===== src/rtl/traffic_pkg.sv =====
// Shared types for the intersection phase controller: state encoding, light codes, default tick counts.
// PED_WALK exists only when TRAFFIC_PED_REQ_EN is defined.
package traffic_pkg;

  typedef enum logic [2:0] {
    INIT      = 3'd0,
    NS_GREEN  = 3'd1,
    NS_YELLOW = 3'd2,
    ALLRED_A  = 3'd3,
    EW_GREEN  = 3'd4,
    EW_YELLOW = 3'd5,
    ALLRED_B  = 3'd6
`ifdef TRAFFIC_PED_REQ_EN
    , PED_WALK = 3'd7
`endif
  } state_e;

  localparam logic [2:0] LIGHT_RED = 3'b100;
  localparam logic [2:0] LIGHT_YEL = 3'b010;
  localparam logic [2:0] LIGHT_GRN = 3'b001;

  localparam int unsigned GREEN_TICKS_DEF  = 30;
  localparam int unsigned YELLOW_TICKS_DEF = 5;
  localparam int unsigned ALLRED_TICKS_DEF = 2;
  localparam int unsigned PED_TICKS_DEF    = 10;

  // {ns, ew} light pair for a state; anything not a named green/yellow shows red both ways.
  function automatic logic [5:0] light_decode(state_e s);
    case (s)
      NS_GREEN:  light_decode = {LIGHT_GRN, LIGHT_RED};
      NS_YELLOW: light_decode = {LIGHT_YEL, LIGHT_RED};
      EW_GREEN:  light_decode = {LIGHT_RED, LIGHT_GRN};
      EW_YELLOW: light_decode = {LIGHT_RED, LIGHT_YEL};
      default:   light_decode = {LIGHT_RED, LIGHT_RED};
    endcase
  endfunction

endpackage


===== src/rtl/ped_req_sync.sv =====
// Push-button synchronizer: 2 flops then rising-edge pulse, so a request shows up 2 cycles after the pin.
// Exists only when TRAFFIC_PED_REQ_EN is defined; a held button yields a single pulse.
`ifdef TRAFFIC_PED_REQ_EN
module ped_req_sync (
  input  logic clk,
  input  logic rst_n,
  input  logic req_i,
  output logic pulse_o
);

  logic meta_q, sync_q, prev_q;

  always_ff @(posedge clk or negedge rst_n) begin
    if (!rst_n) begin
      meta_q <= 1'b0;
      sync_q <= 1'b0;
      prev_q <= 1'b0;
    end else begin
      meta_q <= req_i;
      sync_q <= meta_q;
      prev_q <= sync_q;
    end
  end

  assign pulse_o = sync_q & ~prev_q;

endmodule
`endif


===== src/rtl/traffic_light_ctrl.sv =====
// Phase-ring controller: each phase lasts TICKS+3 cycles, start pulse and lights registered off the state.
// TRAFFIC_PED_REQ_EN adds the ped_req input, sticky request flag and PED_WALK phase.
module traffic_light_ctrl
  import traffic_pkg::*;
#(
  parameter int unsigned GREEN_TICKS  = GREEN_TICKS_DEF,
  parameter int unsigned YELLOW_TICKS = YELLOW_TICKS_DEF,
  parameter int unsigned ALLRED_TICKS = ALLRED_TICKS_DEF,
  parameter int unsigned PED_TICKS    = PED_TICKS_DEF
) (
  input  logic       clk,
  input  logic       rst_n,
`ifdef TRAFFIC_PED_REQ_EN
  input  logic       ped_req,
`endif
  input  logic       timer_done,
  output logic       timer_start,
  output logic [7:0] timer_load,
  output logic [2:0] ns_light,
  output logic [2:0] ew_light,
  output logic       ped_walk
);

  if (GREEN_TICKS == 0 || GREEN_TICKS > 255 || YELLOW_TICKS == 0 || YELLOW_TICKS > 255 ||
      ALLRED_TICKS == 0 || ALLRED_TICKS > 255 || PED_TICKS == 0 || PED_TICKS > 255) begin : g_bad_ticks
    $error("traffic_light_ctrl: tick parameters must lie in 1..255");
  end

  localparam logic [7:0] GRN_LD = 8'(GREEN_TICKS);
  localparam logic [7:0] YEL_LD = 8'(YELLOW_TICKS);
  localparam logic [7:0] ALR_LD = 8'(ALLRED_TICKS);

  state_e     state_q, state_d;
  logic       armed_q, armed_d;
  logic       init_pend_q, init_pend_d;
  logic       timer_start_q, timer_start_d;
  logic [7:0] timer_load_q, timer_load_d;
  logic [2:0] ns_light_q, ns_light_d;
  logic [2:0] ew_light_q, ew_light_d;

`ifdef TRAFFIC_PED_REQ_EN
  localparam logic [7:0] PED_LD = 8'(PED_TICKS);

  logic   ped_pulse;
  logic   ped_pending_q, ped_pending_d;
  logic   ped_walk_q, ped_walk_d;
  state_e ret_q, ret_d;

  ped_req_sync u_ped_req_sync (
    .clk     (clk),
    .rst_n   (rst_n),
    .req_i   (ped_req),
    .pulse_o (ped_pulse)
  );
`endif

  function automatic logic [7:0] phase_ticks(state_e s);
    case (s)
      NS_GREEN, EW_GREEN:   phase_ticks = GRN_LD;
      NS_YELLOW, EW_YELLOW: phase_ticks = YEL_LD;
`ifdef TRAFFIC_PED_REQ_EN
      PED_WALK:             phase_ticks = PED_LD;
`endif
      default:              phase_ticks = ALR_LD;
    endcase
  endfunction

  always_comb begin
    state_d       = state_q;
    armed_d       = 1'b1;
    init_pend_d   = 1'b0;
    timer_start_d = 1'b0;
    timer_load_d  = timer_load_q;
`ifdef TRAFFIC_PED_REQ_EN
    ret_d         = ret_q;
`endif
    // INIT is entered by reset itself, so its start pulse comes from a flag rather than a transition.
    if (init_pend_q) begin
      armed_d       = 1'b0;
      timer_start_d = 1'b1;
      timer_load_d  = ALR_LD;
    end else if (armed_q && timer_done) begin
      case (state_q)
        INIT:      state_d = NS_GREEN;
        NS_GREEN:  state_d = NS_YELLOW;
        NS_YELLOW: state_d = ALLRED_A;
        ALLRED_A: begin
          state_d = EW_GREEN;
`ifdef TRAFFIC_PED_REQ_EN
          if (ped_pending_q) begin
            state_d = PED_WALK;
            ret_d   = EW_GREEN;
          end
`endif
        end
        EW_GREEN:  state_d = EW_YELLOW;
        EW_YELLOW: state_d = ALLRED_B;
        ALLRED_B: begin
          state_d = NS_GREEN;
`ifdef TRAFFIC_PED_REQ_EN
          if (ped_pending_q) begin
            state_d = PED_WALK;
            ret_d   = NS_GREEN;
          end
`endif
        end
`ifdef TRAFFIC_PED_REQ_EN
        PED_WALK:  state_d = ret_q;
`endif
        default:   state_d = INIT;
      endcase
      armed_d       = 1'b0;
      timer_start_d = 1'b1;
      timer_load_d  = phase_ticks(state_d);
    end
    {ns_light_d, ew_light_d} = light_decode(state_d);
`ifdef TRAFFIC_PED_REQ_EN
    ped_walk_d    = (state_d == PED_WALK);
    // A new press in the same cycle as the walk-entry clear survives for the next all-red.
    ped_pending_d = ped_pulse | (ped_pending_q & ~(ped_walk_d & (state_q != PED_WALK)));
`endif
  end

  always_ff @(posedge clk or negedge rst_n) begin
    if (!rst_n) begin
      state_q       <= INIT;
      armed_q       <= 1'b0;
      init_pend_q   <= 1'b1;
      timer_start_q <= 1'b0;
      timer_load_q  <= 8'd0;
      ns_light_q    <= LIGHT_RED;
      ew_light_q    <= LIGHT_RED;
`ifdef TRAFFIC_PED_REQ_EN
      ped_pending_q <= 1'b0;
      ped_walk_q    <= 1'b0;
      ret_q         <= INIT;
`endif
    end else begin
      state_q       <= state_d;
      armed_q       <= armed_d;
      init_pend_q   <= init_pend_d;
      timer_start_q <= timer_start_d;
      timer_load_q  <= timer_load_d;
      ns_light_q    <= ns_light_d;
      ew_light_q    <= ew_light_d;
`ifdef TRAFFIC_PED_REQ_EN
      ped_pending_q <= ped_pending_d;
      ped_walk_q    <= ped_walk_d;
      ret_q         <= ret_d;
`endif
    end
  end

  assign timer_start = timer_start_q;
  assign timer_load  = timer_load_q;
  assign ns_light    = ns_light_q;
  assign ew_light    = ew_light_q;
`ifdef TRAFFIC_PED_REQ_EN
  assign ped_walk    = ped_walk_q;
`else
  assign ped_walk    = 1'b0;
`endif

endmodule


===== config.mk =====
export PLATFORM = asap7
export DESIGN_NAME = traffic_light_ctrl
export DESIGN_NICKNAME = d
export VERILOG_FILES = /design/src/rtl/traffic_pkg.sv /design/src/rtl/ped_req_sync.sv /design/src/rtl/traffic_light_ctrl.sv
export SDC_FILE = /design/constraint.sdc
export NUM_CORES = 1
export LEC_CHECK = 0
export ABC_AREA = 1
export BUFFER_PORTS_ARGS = -buffer_cell BUFx2_ASAP7_75t_R
export CORE_MARGIN = 1.5
export CORE_UTILIZATION = 30
export CORNER = WC
export CTS_BUF_LIST = BUFx2_ASAP7_75t_R
export CTS_CLUSTER_SIZE = 28
export DETAILED_ROUTE_END_ITERATION = 6
export SLEW_MARGIN = 10
export SYNTH_ARGS = -nofsm -noshare
export SYNTH_HDL_FRONTEND = slang
export SYNTH_SLANG_ARGS = --single-unit

===== constraint.sdc =====
# times in ps, capacitances in fF
create_clock -name clk -period 755 [get_ports clk]
set_input_delay 0 -clock clk [delete_from_list [all_inputs] [get_ports clk]]
set_output_delay 0 -clock clk [all_outputs]
set_load 3 [all_outputs]

==> impl_metrics.ini, run 1 <==
[floorplanning]
die_w_um = 9.32
core_sq_um = 37.2
initial_core_util_pct = 32.2
placementRows = 22
io_pins = 19
dieArea_sq_um = 86.9
die_height_um = 9.32

[routing]
drc = 0
wl_m3_um = 82
initialDrtViolationCount = 18
postRouteAntennaNets = 0
wl_m2_um = 77
wl_um = 179
vias = 691
drtPass1Iterations = 2
viasPerCell = 4.35
routedWlPerCell_um = 1.13
wl_m4_um = 9

[critical_path]
cp_max_fo = 7
reg2reg_to = ns_light[2]
cpMaxStageDelayCell = DFFASRHQNx1
critical_path_class = reg -> reg
cp_data_required_time_ps = 789
reg2reg_slack_ps = 390
crit_path_cell_trace = NAND3x2 > INVx1 > AOI21x1 > OAI21x1 > NAND2x1
arrival_ps = 400
cp.depth = 5
crit_family = flip-flops
end_kind = register
reg2reg_from = init_pend_q
worstSetupStartpointType = register
max_stage_delay_ps = 131
r2r_cells = 5
path_buf_inv = 1

[cts]
cts_setup_buffers = 0
cts_hold_buf = 4
cts-htree-levels = 1
cts_tree = done
cts_root_buf = BUFx2
cts_resized = 0
clk_path_buf_depth = 2
path_clk_slew_ps = 42
insertion_delay_ps = 63
cts_sinks = 16
cts_buffers = 3

[final_layout]
final_common_cell = BUFx2
fin_area_sq_um = 15.3
regArea_sq_um = 6.07
final_cell_mix = 21 x BUFx2, 16 x DFFASRHQNx1, 16 x TIEHIx1
num-nets-final = 120
multi_input_area_sq_um = 4.51
drive_above_1_share_pct = 31.3
syn2layout_area_growth_pct = 27.4
n_antenna_cell = 0
n_fill_cell = 197

[placement]
dpl.hpwl_um = 152
placed_area_sq_um = 14.8
port_buffers = 14
gp_congestion = 0.457

[status]
outcome = finished, final reports clean

[job]
maxCapViolCount = 0

[synthesis]
syn_inst = 80
yosys_warnings = 1
syn_avg_cell_area_sq_um = 0.150
yosys.area_share.simple_pct = 19.0
synthAdderAreaFrac_pct = 0
synth_cell_types = 21
synth_xor_area_share_pct = 5.35
synth_compound_area_share_pct = 13.3
seq_area_frac_synth_pct = 50.6
synth_comb_area_leader = simple AND/OR/NAND/NOR gates
syn-cell-area_sq_um = 12.0
yosys_register_bits = 16

[grt]
grt_pass1_wl_um = 289
grt_pass1_vias = 661
grt_max_degree = 17
grt-ovfl-total = 0
grt_usage_pct = 2.67

[timing]
setup_violations = 0
worst_pin_slew_ps = 114
slew_violations = 0
finClkSkew_ps = 5.45
min_period_over_period_pct = 48.4
period_needed_ps = 365
holdWs_ps = 6.74
setup_tns_ps = 0
rsz0062_at_grt = false
max_freq_mhz = 2740
relSlewSlack_pct = 64.3
hold_violations = 0

[pwr]
combPwrFrac_pct = 51.4
clkPwrFrac_pct = 10.9
switching_share_pct = 44.2
p_int_mw = 0.0453
ir_drop_uv = 1130
p_leak_nw = 125
p_total_mw = 0.0814
seqPwrFrac_pct = 37.7
p_per_area_mw_per_mm2 = 5330
power_switching_mw = 0.0360

[hold_path]
hold_path.class = in -> async
-- logic make-up after synthesis --
logic type / count (synthesis)
AOI/OAI and AO/OA: 14
xor gates and xnor gates: 4
buffers and inverters: 24
DFF: 16
other: 2
and+or+nand+nor: 20
-- power by group through the flow --
| stage | combinational [mW] | clock, mW | sequential, mW |
|---|---|---|---|
| 4_1_cts | 0.0424 | 0.00902 | 0.0308 |
| 3_3_place_gp | 0.0417 | 0 | 0.0312 |
| 5_1_grt | 0.0442 | 0.00964 | 0.0311 |
| 6_report | 0.0418 | 0.00891 | 0.0307 |
| 3_5_place_dp | 0.0421 | 0 | 0.0313 |
| 2_1_floorplan | 0.0349 | 0 | 0.0308 |
-- sequential cells by signal (all words and copies together) (netlist names) --
register and cells:
armed_q 1, ew_light 3, init_pend_q 1, ns_light 3, state_q 3, timer_load 4, timer_start 1
-- how the worst max path moves through the flow --
stage	slack [ps]	end	start
after detailed placement	394	ns_light[2]	init_pend_q
after global placement	399	ns_light[2]	init_pend_q
after CTS	390	ns_light[2]	init_pend_q
after global routing	381	ns_light[2]	init_pend_q
after floorplan	415	ns_light[2]	init_pend_q
final	390	ns_light[2]	init_pend_q
-- layer usage --
metal / GRT usage [%] / share of wire, %
M4: 1.16 / 5.0
M3: 4.91 / 46
M7: 0 / 0
M6: 0 / 0
M5: 1.83 / 5.6
M2: 5.32 / 43
-- synth_stat cells --
master	number	area (sq um)
INVx4	2	0.175
INVx2	3	0.175
NOR3x1	2	0.321
INVx1	14	0.612
AND3x1	1	0.0875
BUFx2	5	0.365
NAND2x1	6	0.525
NOR2x1	5	0.437
TIELOx1	1	0.0437
TIEHIx1	1	0.0437
NAND2x2	1	0.146
DFFASRHQNx1	16	6.07
AO22x1	1	0.131
OAI21x1	6	0.700
XOR2x2	4	0.642
NOR2x2	2	0.292
NAND3x2	1	0.292
AOI21x1	5	0.583
OR2x2	1	0.0875
AO21x1	2	0.175
AND2x2	1	0.0875
-- through the flow --
step | cells | utilization, % | setup slack [ps]
global placement | 152 | 39.7 | 399
global route | 159 | 41.0 | 381
CTS | 159 | 41.0 | 390
floorplan | 99 | - | 415
finish | 159 | 41.0 | 390
detailed placement | 152 | 39.7 | 394
-- worst reg2reg max path: stages (launching register included) --
cell	delay [ps]
DFFASRHQNx1	131
NAND3x2	68
INVx1	36
AOI21x1	46
OAI21x1	30
NAND2x1	25
-- area by class of cell --
class / count / share of cell area [%]
inverters: 19 / 6.30
flip-flops and latches: 16 / 39.7
well taps: 44 / 8.40
clock buffers: 3 / 1.43
multi-input cells: 38 / 29.5
tie cells: 21 / 6.02
repair buffers: 18 / 8.60
No activity file was read; power rests on OpenSTA's default activity.
==> inputs of run 2 (changes only) <==
--- a/config.mk
+++ b/config.mk
@@ -5,7 +5,7 @@
 export SDC_FILE = /design/constraint.sdc
 export NUM_CORES = 1
 export LEC_CHECK = 0
-export ABC_AREA = 1
+export ABC_AREA = 0
 export BUFFER_PORTS_ARGS = -buffer_cell BUFx2_ASAP7_75t_R
 export CORE_MARGIN = 1.5
 export CORE_UTILIZATION = 30
==> constraint.sdc (replaced) <==
# times in ps, capacitances in fF
create_clock -name clk -period 300 [get_ports clk]
set_input_delay 0 -clock clk [delete_from_list [all_inputs] [get_ports clk]]
set_output_delay 0 -clock clk [all_outputs]
set_load 3 [all_outputs]
==> run 2 against run 1 <==
Net effect:
- the flow now finishes with violations (negative setup slack)
- area after synthesis down 4.6%
- non-clock buffer count grew 15
- first-iteration DRC count increased by 56%
- final cell count rose by 6.3%
- total power grew 140%
- sequential share of layout area fell by 0.63 points
- sequential power grew 140%
- clock skew up 0.23 ps
==> impl_metrics.ini, run 2 <==
[status]
outcome = complete, but fails checks
violations = negative setup slack

[timing]
hold_violations = 0
setup_violations = 4
slew_violations = 0
worst_pin_slew_ps = 112
period_needed_ps = 315
rsz0062_at_grt = true
max_freq_mhz = 3170
holdWs_ps = 5.61
min_period_over_period_pct = 105
worst_slack_ps = -15.1
relSlewSlack_pct = 64.9
finClkSkew_ps = 5.69

[critical_path]
end_kind = register
critical_path_class = reg -> reg
reg2reg_slack_ps = -15
worstSetupStartpointType = register
cp_data_required_time_ps = 338
cp_max_fo = 8
arrival_ps = 354

[synthesis]
synth_most_common_cell = INVx1
synth_cell_types = 27
synth-async-reset-ratio_pct = 100
seq_area_frac_synth_pct = 53.1
syn_inst = 80
synthFlopType = DFFASRHQNx1
synth.top_cells.by_count = 17 x INVx1, 16 x DFFASRHQNx1, 8 x BUFx2, 5 x AO21x1, 4 x OA21x2
synth_top_cell_by_area = DFFASRHQNx1
yosys_warnings = 1
syn_avg_cell_area_sq_um = 0.143
yosys_register_bits = 16
yosys-top-cells-area = DFFASRHQNx1 53%, INVx1 6.5%, BUFx2 5.1%
synth_top_area_share_pct = 53.1
syn-cell-area_sq_um = 11.4

[floorplanning]
io_pins = 19
core_sq_um = 36.6
die_w_um = 9.17
initial_core_util_pct = 31.3
die_height_um = 9.17
placementRows = 22
dieArea_sq_um = 84.1

[pwr]
p_leak_nw = 147
p_per_area_mw_per_mm2 = 12600
ir_drop_uv = 2600
p_total_mw = 0.196

[final_layout]
n_antenna_cell = 0
fin_area_sq_um = 15.5
final_cell_mix = 32 x BUFx2, 16 x INVx1, 16 x DFFASRHQNx1, 16 x TIEHIx1
final_common_cell = BUFx2
drive_above_1_share_pct = 43.2
syn2layout_area_growth_pct = 35.7
largest_reg_flops = 4
postLayoutCoreUtil_pct = 42.4
num-nets-final = 129

[cts]
cts_buffers = 3
cts_tree = done
cts_root_buf = BUFx2
clk_path_buf_depth = 2
insertion_delay_ps = 65
path_clk_slew_ps = 45
cts-htree-levels = 1
cts_sinks = 16

[grt]
grt_usage_pct = 3.03
grt_pass1_vias = 743
grt_max_degree = 17
grt_pass1_wl_um = 329
grt-ovfl-total = 0

[placement]
gp_congestion = 0.472
placed_area_sq_um = 14.6
port_buffers = 14
dpl.hpwl_um = 154
place_ws_ps = -31.6

[routing]
initialDrtViolationCount = 28
vias = 765
postRouteAntennaNets = 0
routedWlPerCell_um = 1.17
viasPerCell = 4.53
drtPass1Iterations = 2
drc = 0
wl_um = 197

[job]
maxCapViolCount = 0

[hold_path]
hold_path.class = in -> async
## run 2: cell types whose count changed after synthesis, sizes merged, moves of 3 or more
cell   previous run  this run
AND3              1         5
AO21              2         6
AOI21             5         1
BUF               5        11
NAND2             7         2
NOR2              7         1
OA21              0         4
OAI21             6         0
XOR2              4         1
## run 2: metal layers
| metal | part of all wire [%] | GRT usage, % | routed length [um] | vias to the layer above |
|---|---|---|---|---|
| M7 | 0 | 0 | 0 | - |
| M6 | 0 | 0 | 0 | 0 |
| M5 | 3.6 | 1.58 | 7 | 0 |
| M4 | 9.6 | 1.24 | 19 | 11 |
| M3 | 47 | 5.75 | 93 | 40 |
| M2 | 39 | 6.24 | 76 | 405 |
| M1 | - | - | - | 309 |
## run 2: timing repair
| action | CTS | global route |
|---|---|---|
| setup buffers | 0 | 2 |
| endpoints found under the hold margin | 17 | 0 |
| hold buffers | 4 | 0 |
| resized for setup | 2 | 5 |
| pin swaps | 3 | 1 |
| endpoints found under the setup margin | 11 | 9 |
## run 2: path summary, 6_finish.rpt
kind / end / from / cells past startpoint
setup / recovery: ew_light[0] / init_pend_q / 4
hold / removal: state_q[2] / rst_n / 4
setup reg to reg: ew_light[0] / init_pend_q / 4
hold reg to reg: timer_load[1] / timer_load[1] / 1
max in group asynchronous: init_pend_q / rst_n / 4
min in group clk: armed_q / timer_done / 4
## run 2: critical path, cell delays in order, from the launching register on
cell and delay [ps]:
DFFASRHQNx1 106, AND3x4 63, BUFx3 34, OR4x1 62
NAND2x1 22
## run 2: cell type report
type                            count  area (sq um)
Sequential cell                    16          6.07
Clock buffer                        3         0.219
Tap cell                           44          1.28
Timing Repair Buffer               33          2.52
Fill cell                         205          21.1
Inverter                           18         0.816
Multi-Input combinational cell     33          3.63
Tie cell                           21         0.919
Clock inverter                      1        0.0583
## run 2: kinds of logic after synthesis
kind of cell / Yosys count / synth area share, %
buffers and inverters: 29 / 15.4
AND/OR/NAND/NOR: 17 / 14.7
other: 2 / 0.765
AO/OA/AOI/OAI: 13 / 11.7
flip-flops: 16 / 53.1
XOR/XNOR: 3 / 4.34
## run 2: through the flow
stage                     setup TNS, ps  cells
final                             -40.4    169
after detailed placement           -194    159
after floorplan                   -27.1     99
after global placement             -144    159
after global routing               -111    169
after CTS                         -93.9    167
## run 2: report_power, final
| group | switching [mW] | internal, mW | total, mW |
|---|---|---|---|
| Combinational | 0.0491 | 0.0493 | 0.0985 |
| Sequential | 0.00852 | 0.0641 | 0.0727 |
| Clock | 0.0158 | 0.00874 | 0.0245 |
==> inputs of run 3 (changes only) <==
--- a/config.mk
+++ b/config.mk
@@ -10,7 +10,7 @@
 export CORE_MARGIN = 1.5
 export CORE_UTILIZATION = 30
 export CORNER = WC
-export CTS_BUF_LIST = BUFx2_ASAP7_75t_R
+export CTS_BUF_LIST = BUFx4_ASAP7_75t_R BUFx8_ASAP7_75t_R
 export CTS_CLUSTER_SIZE = 28
 export DETAILED_ROUTE_END_ITERATION = 6
 export SLEW_MARGIN = 10
==> run 3 against run 2 <==
Net effect:
- the run still ends with negative setup slack unresolved
- largest cell class unchanged
- via count shrank 1.2%
- die area did not move
- largest power group unchanged
- final area about the same
- worst hold slack got worse by 2.1 ps
- critical path type unchanged
==> impl_metrics.ini, run 3 (synthesis results as in run 2) <==
[grt]
grt-ovfl-total = 0
grt_max_degree = 17
grt_usage_pct = 3.08
grt_pass1_vias = 749
grt_pass1_wl_um = 332

[status]
outcome = complete, but fails checks
violations = negative setup slack

[placement]
placed_cells = 159
placed_area_sq_um = 14.6
gp_congestion = 0.472
dpl.hpwl_um = 154
place_ws_ps = -31.6
port_buffers = 14

[cts]
path_clk_slew_ps = 29
cts_tree = done
cts_buffers = 3
cts-htree-levels = 1
cts_root_buf = BUFx4
cts_sinks = 16
clk_path_buf_depth = 2
insertion_delay_ps = 72
cts_setup_buffers = 0

[final_layout]
drive_above_1_share_pct = 42.3
num-nets-final = 127
fin_area_sq_um = 15.5
syn2layout_area_growth_pct = 35.6
largest_reg_flops = 4
final_cell_mix = 28 x BUFx2, 16 x INVx1, 16 x DFFASRHQNx1, 16 x TIEHIx1
fin_cells = 167
final_common_cell = BUFx2
n_antenna_cell = 0
n_fill_cell = 204

[routing]
routedWlPerCell_um = 1.15
wl_um = 192
drtPass1Iterations = 2
postRouteAntennaNets = 0
viasPerCell = 4.53
drc = 0
initialDrtViolationCount = 28
vias = 756

[timing]
worst_pin_slew_ps = 111
period_needed_ps = 312
min_period_over_period_pct = 104
rsz0062_at_grt = true
slew_violations = 0
worst_slack_ps = -12.1
setup_tns_ps = -28.6
finClkSkew_ps = 3.61
max_freq_mhz = 3200
setup_violations = 4
relSlewSlack_pct = 65.2
holdWs_ps = 3.49
hold_violations = 0

[floorplanning]
initial_core_util_pct = 31.3
dieArea_sq_um = 84.1
placementRows = 22
core_sq_um = 36.6
io_pins = 19
die_height_um = 9.17
die_w_um = 9.17

[critical_path]
crit_family = simple AND/OR/NAND/NOR gates
worstSetupStartpointType = register
arrival_ps = 355
path_buf_inv = 1
critical_path_class = reg -> reg
max_stage_delay_ps = 101
end_kind = register
reg2reg_from = init_pend_q
crit_path_cell_trace = AND3x4 > BUFx3 > OR4x1 > NAND2x1
cp_max_fo = 8
critPathLaunch = init_pend_q
cp_data_required_time_ps = 343
cpMaxStageDelayCell = DFFASRHQNx1

[pwr]
p_leak_nw = 145
p_per_area_mw_per_mm2 = 13500
ir_drop_uv = 2730

[job]
maxCapViolCount = 0

[hold_path]
hold_path.class = in -> async
-- run 3: cell count changes in the layout (fill, tap and decap cells not counted) --
| cell | change |
|---|---|
| BUFx2 | -4 |
| INVx2 | -1 |
| BUFx4 | +3 |
| BUFx6f | -1 |
| BUFx8 | +1 |
-- run 3: worst register-to-register path, delay by kind of cell, from the launching register on --
kind / cells / stage delay, ps
and+or+nand+nor: 3 / 147
DFF: 1 / 101
buffers and inverters: 1 / 35
-- run 3: final timing paths --
| path | to | slack [ps] | depth (start not counted) |
|---|---|---|---|
| setup / recovery | ew_light[0] | -12 | 4 |
| hold reg to reg | timer_load[1] | 85 | 1 |
| max in group asynchronous | ns_light[2] | 231 | 4 |
| setup reg to reg | ew_light[0] | -12 | 4 |
| min in group clk | armed_q | 12 | 4 |
| hold / removal | timer_load[2] | 3 | 4 |
-- run 3: power by group --
group | leakage, nW | switching (mW) | internal (mW)
Sequential | 37.0 | 0.00859 | 0.0644
Combinational | 99.6 | 0.0490 | 0.0489
Clock | 8.25 | 0.0154 | 0.0228
-- run 3: routing by layer --
metal	global-route usage (%)	part of all wire, %	wire [um]
M5	1.73	4.2	8
M6	0	0	0
M4	1.47	11	21
M7	0	0	0
M2	6.07	39	74
M3	5.86	46	89
-- run 3: stage by stage --
step	util [%]	power, mW
global route	42.4	0.218
CTS	42.0	0.210
detailed placement	39.8	0.171
floorplan	-	0.153
global placement	39.8	0.170
finish	42.4	0.209
-- run 3: layout make-up --
type                            count  area, sq um  share of cell area, %
Inverter                           18        0.816                   5.27
Timing Repair Buffer               31         2.30                   14.9
Multi-Input combinational cell     33         3.63                   23.4
Sequential cell                    16         6.07                   39.1
Tap cell                           44         1.28                   8.28
Clock buffer                        4        0.481                   3.10
Tie cell                           21        0.919                   5.93
-- run 3: what timing repair did --
item / CTS / global route
hold buffers: 4 / 0
setup endpoints to repair: 11 / 9
hold endpoints to repair: 18 / 0
resized for setup: 2 / 3
pin swaps: 3 / 1
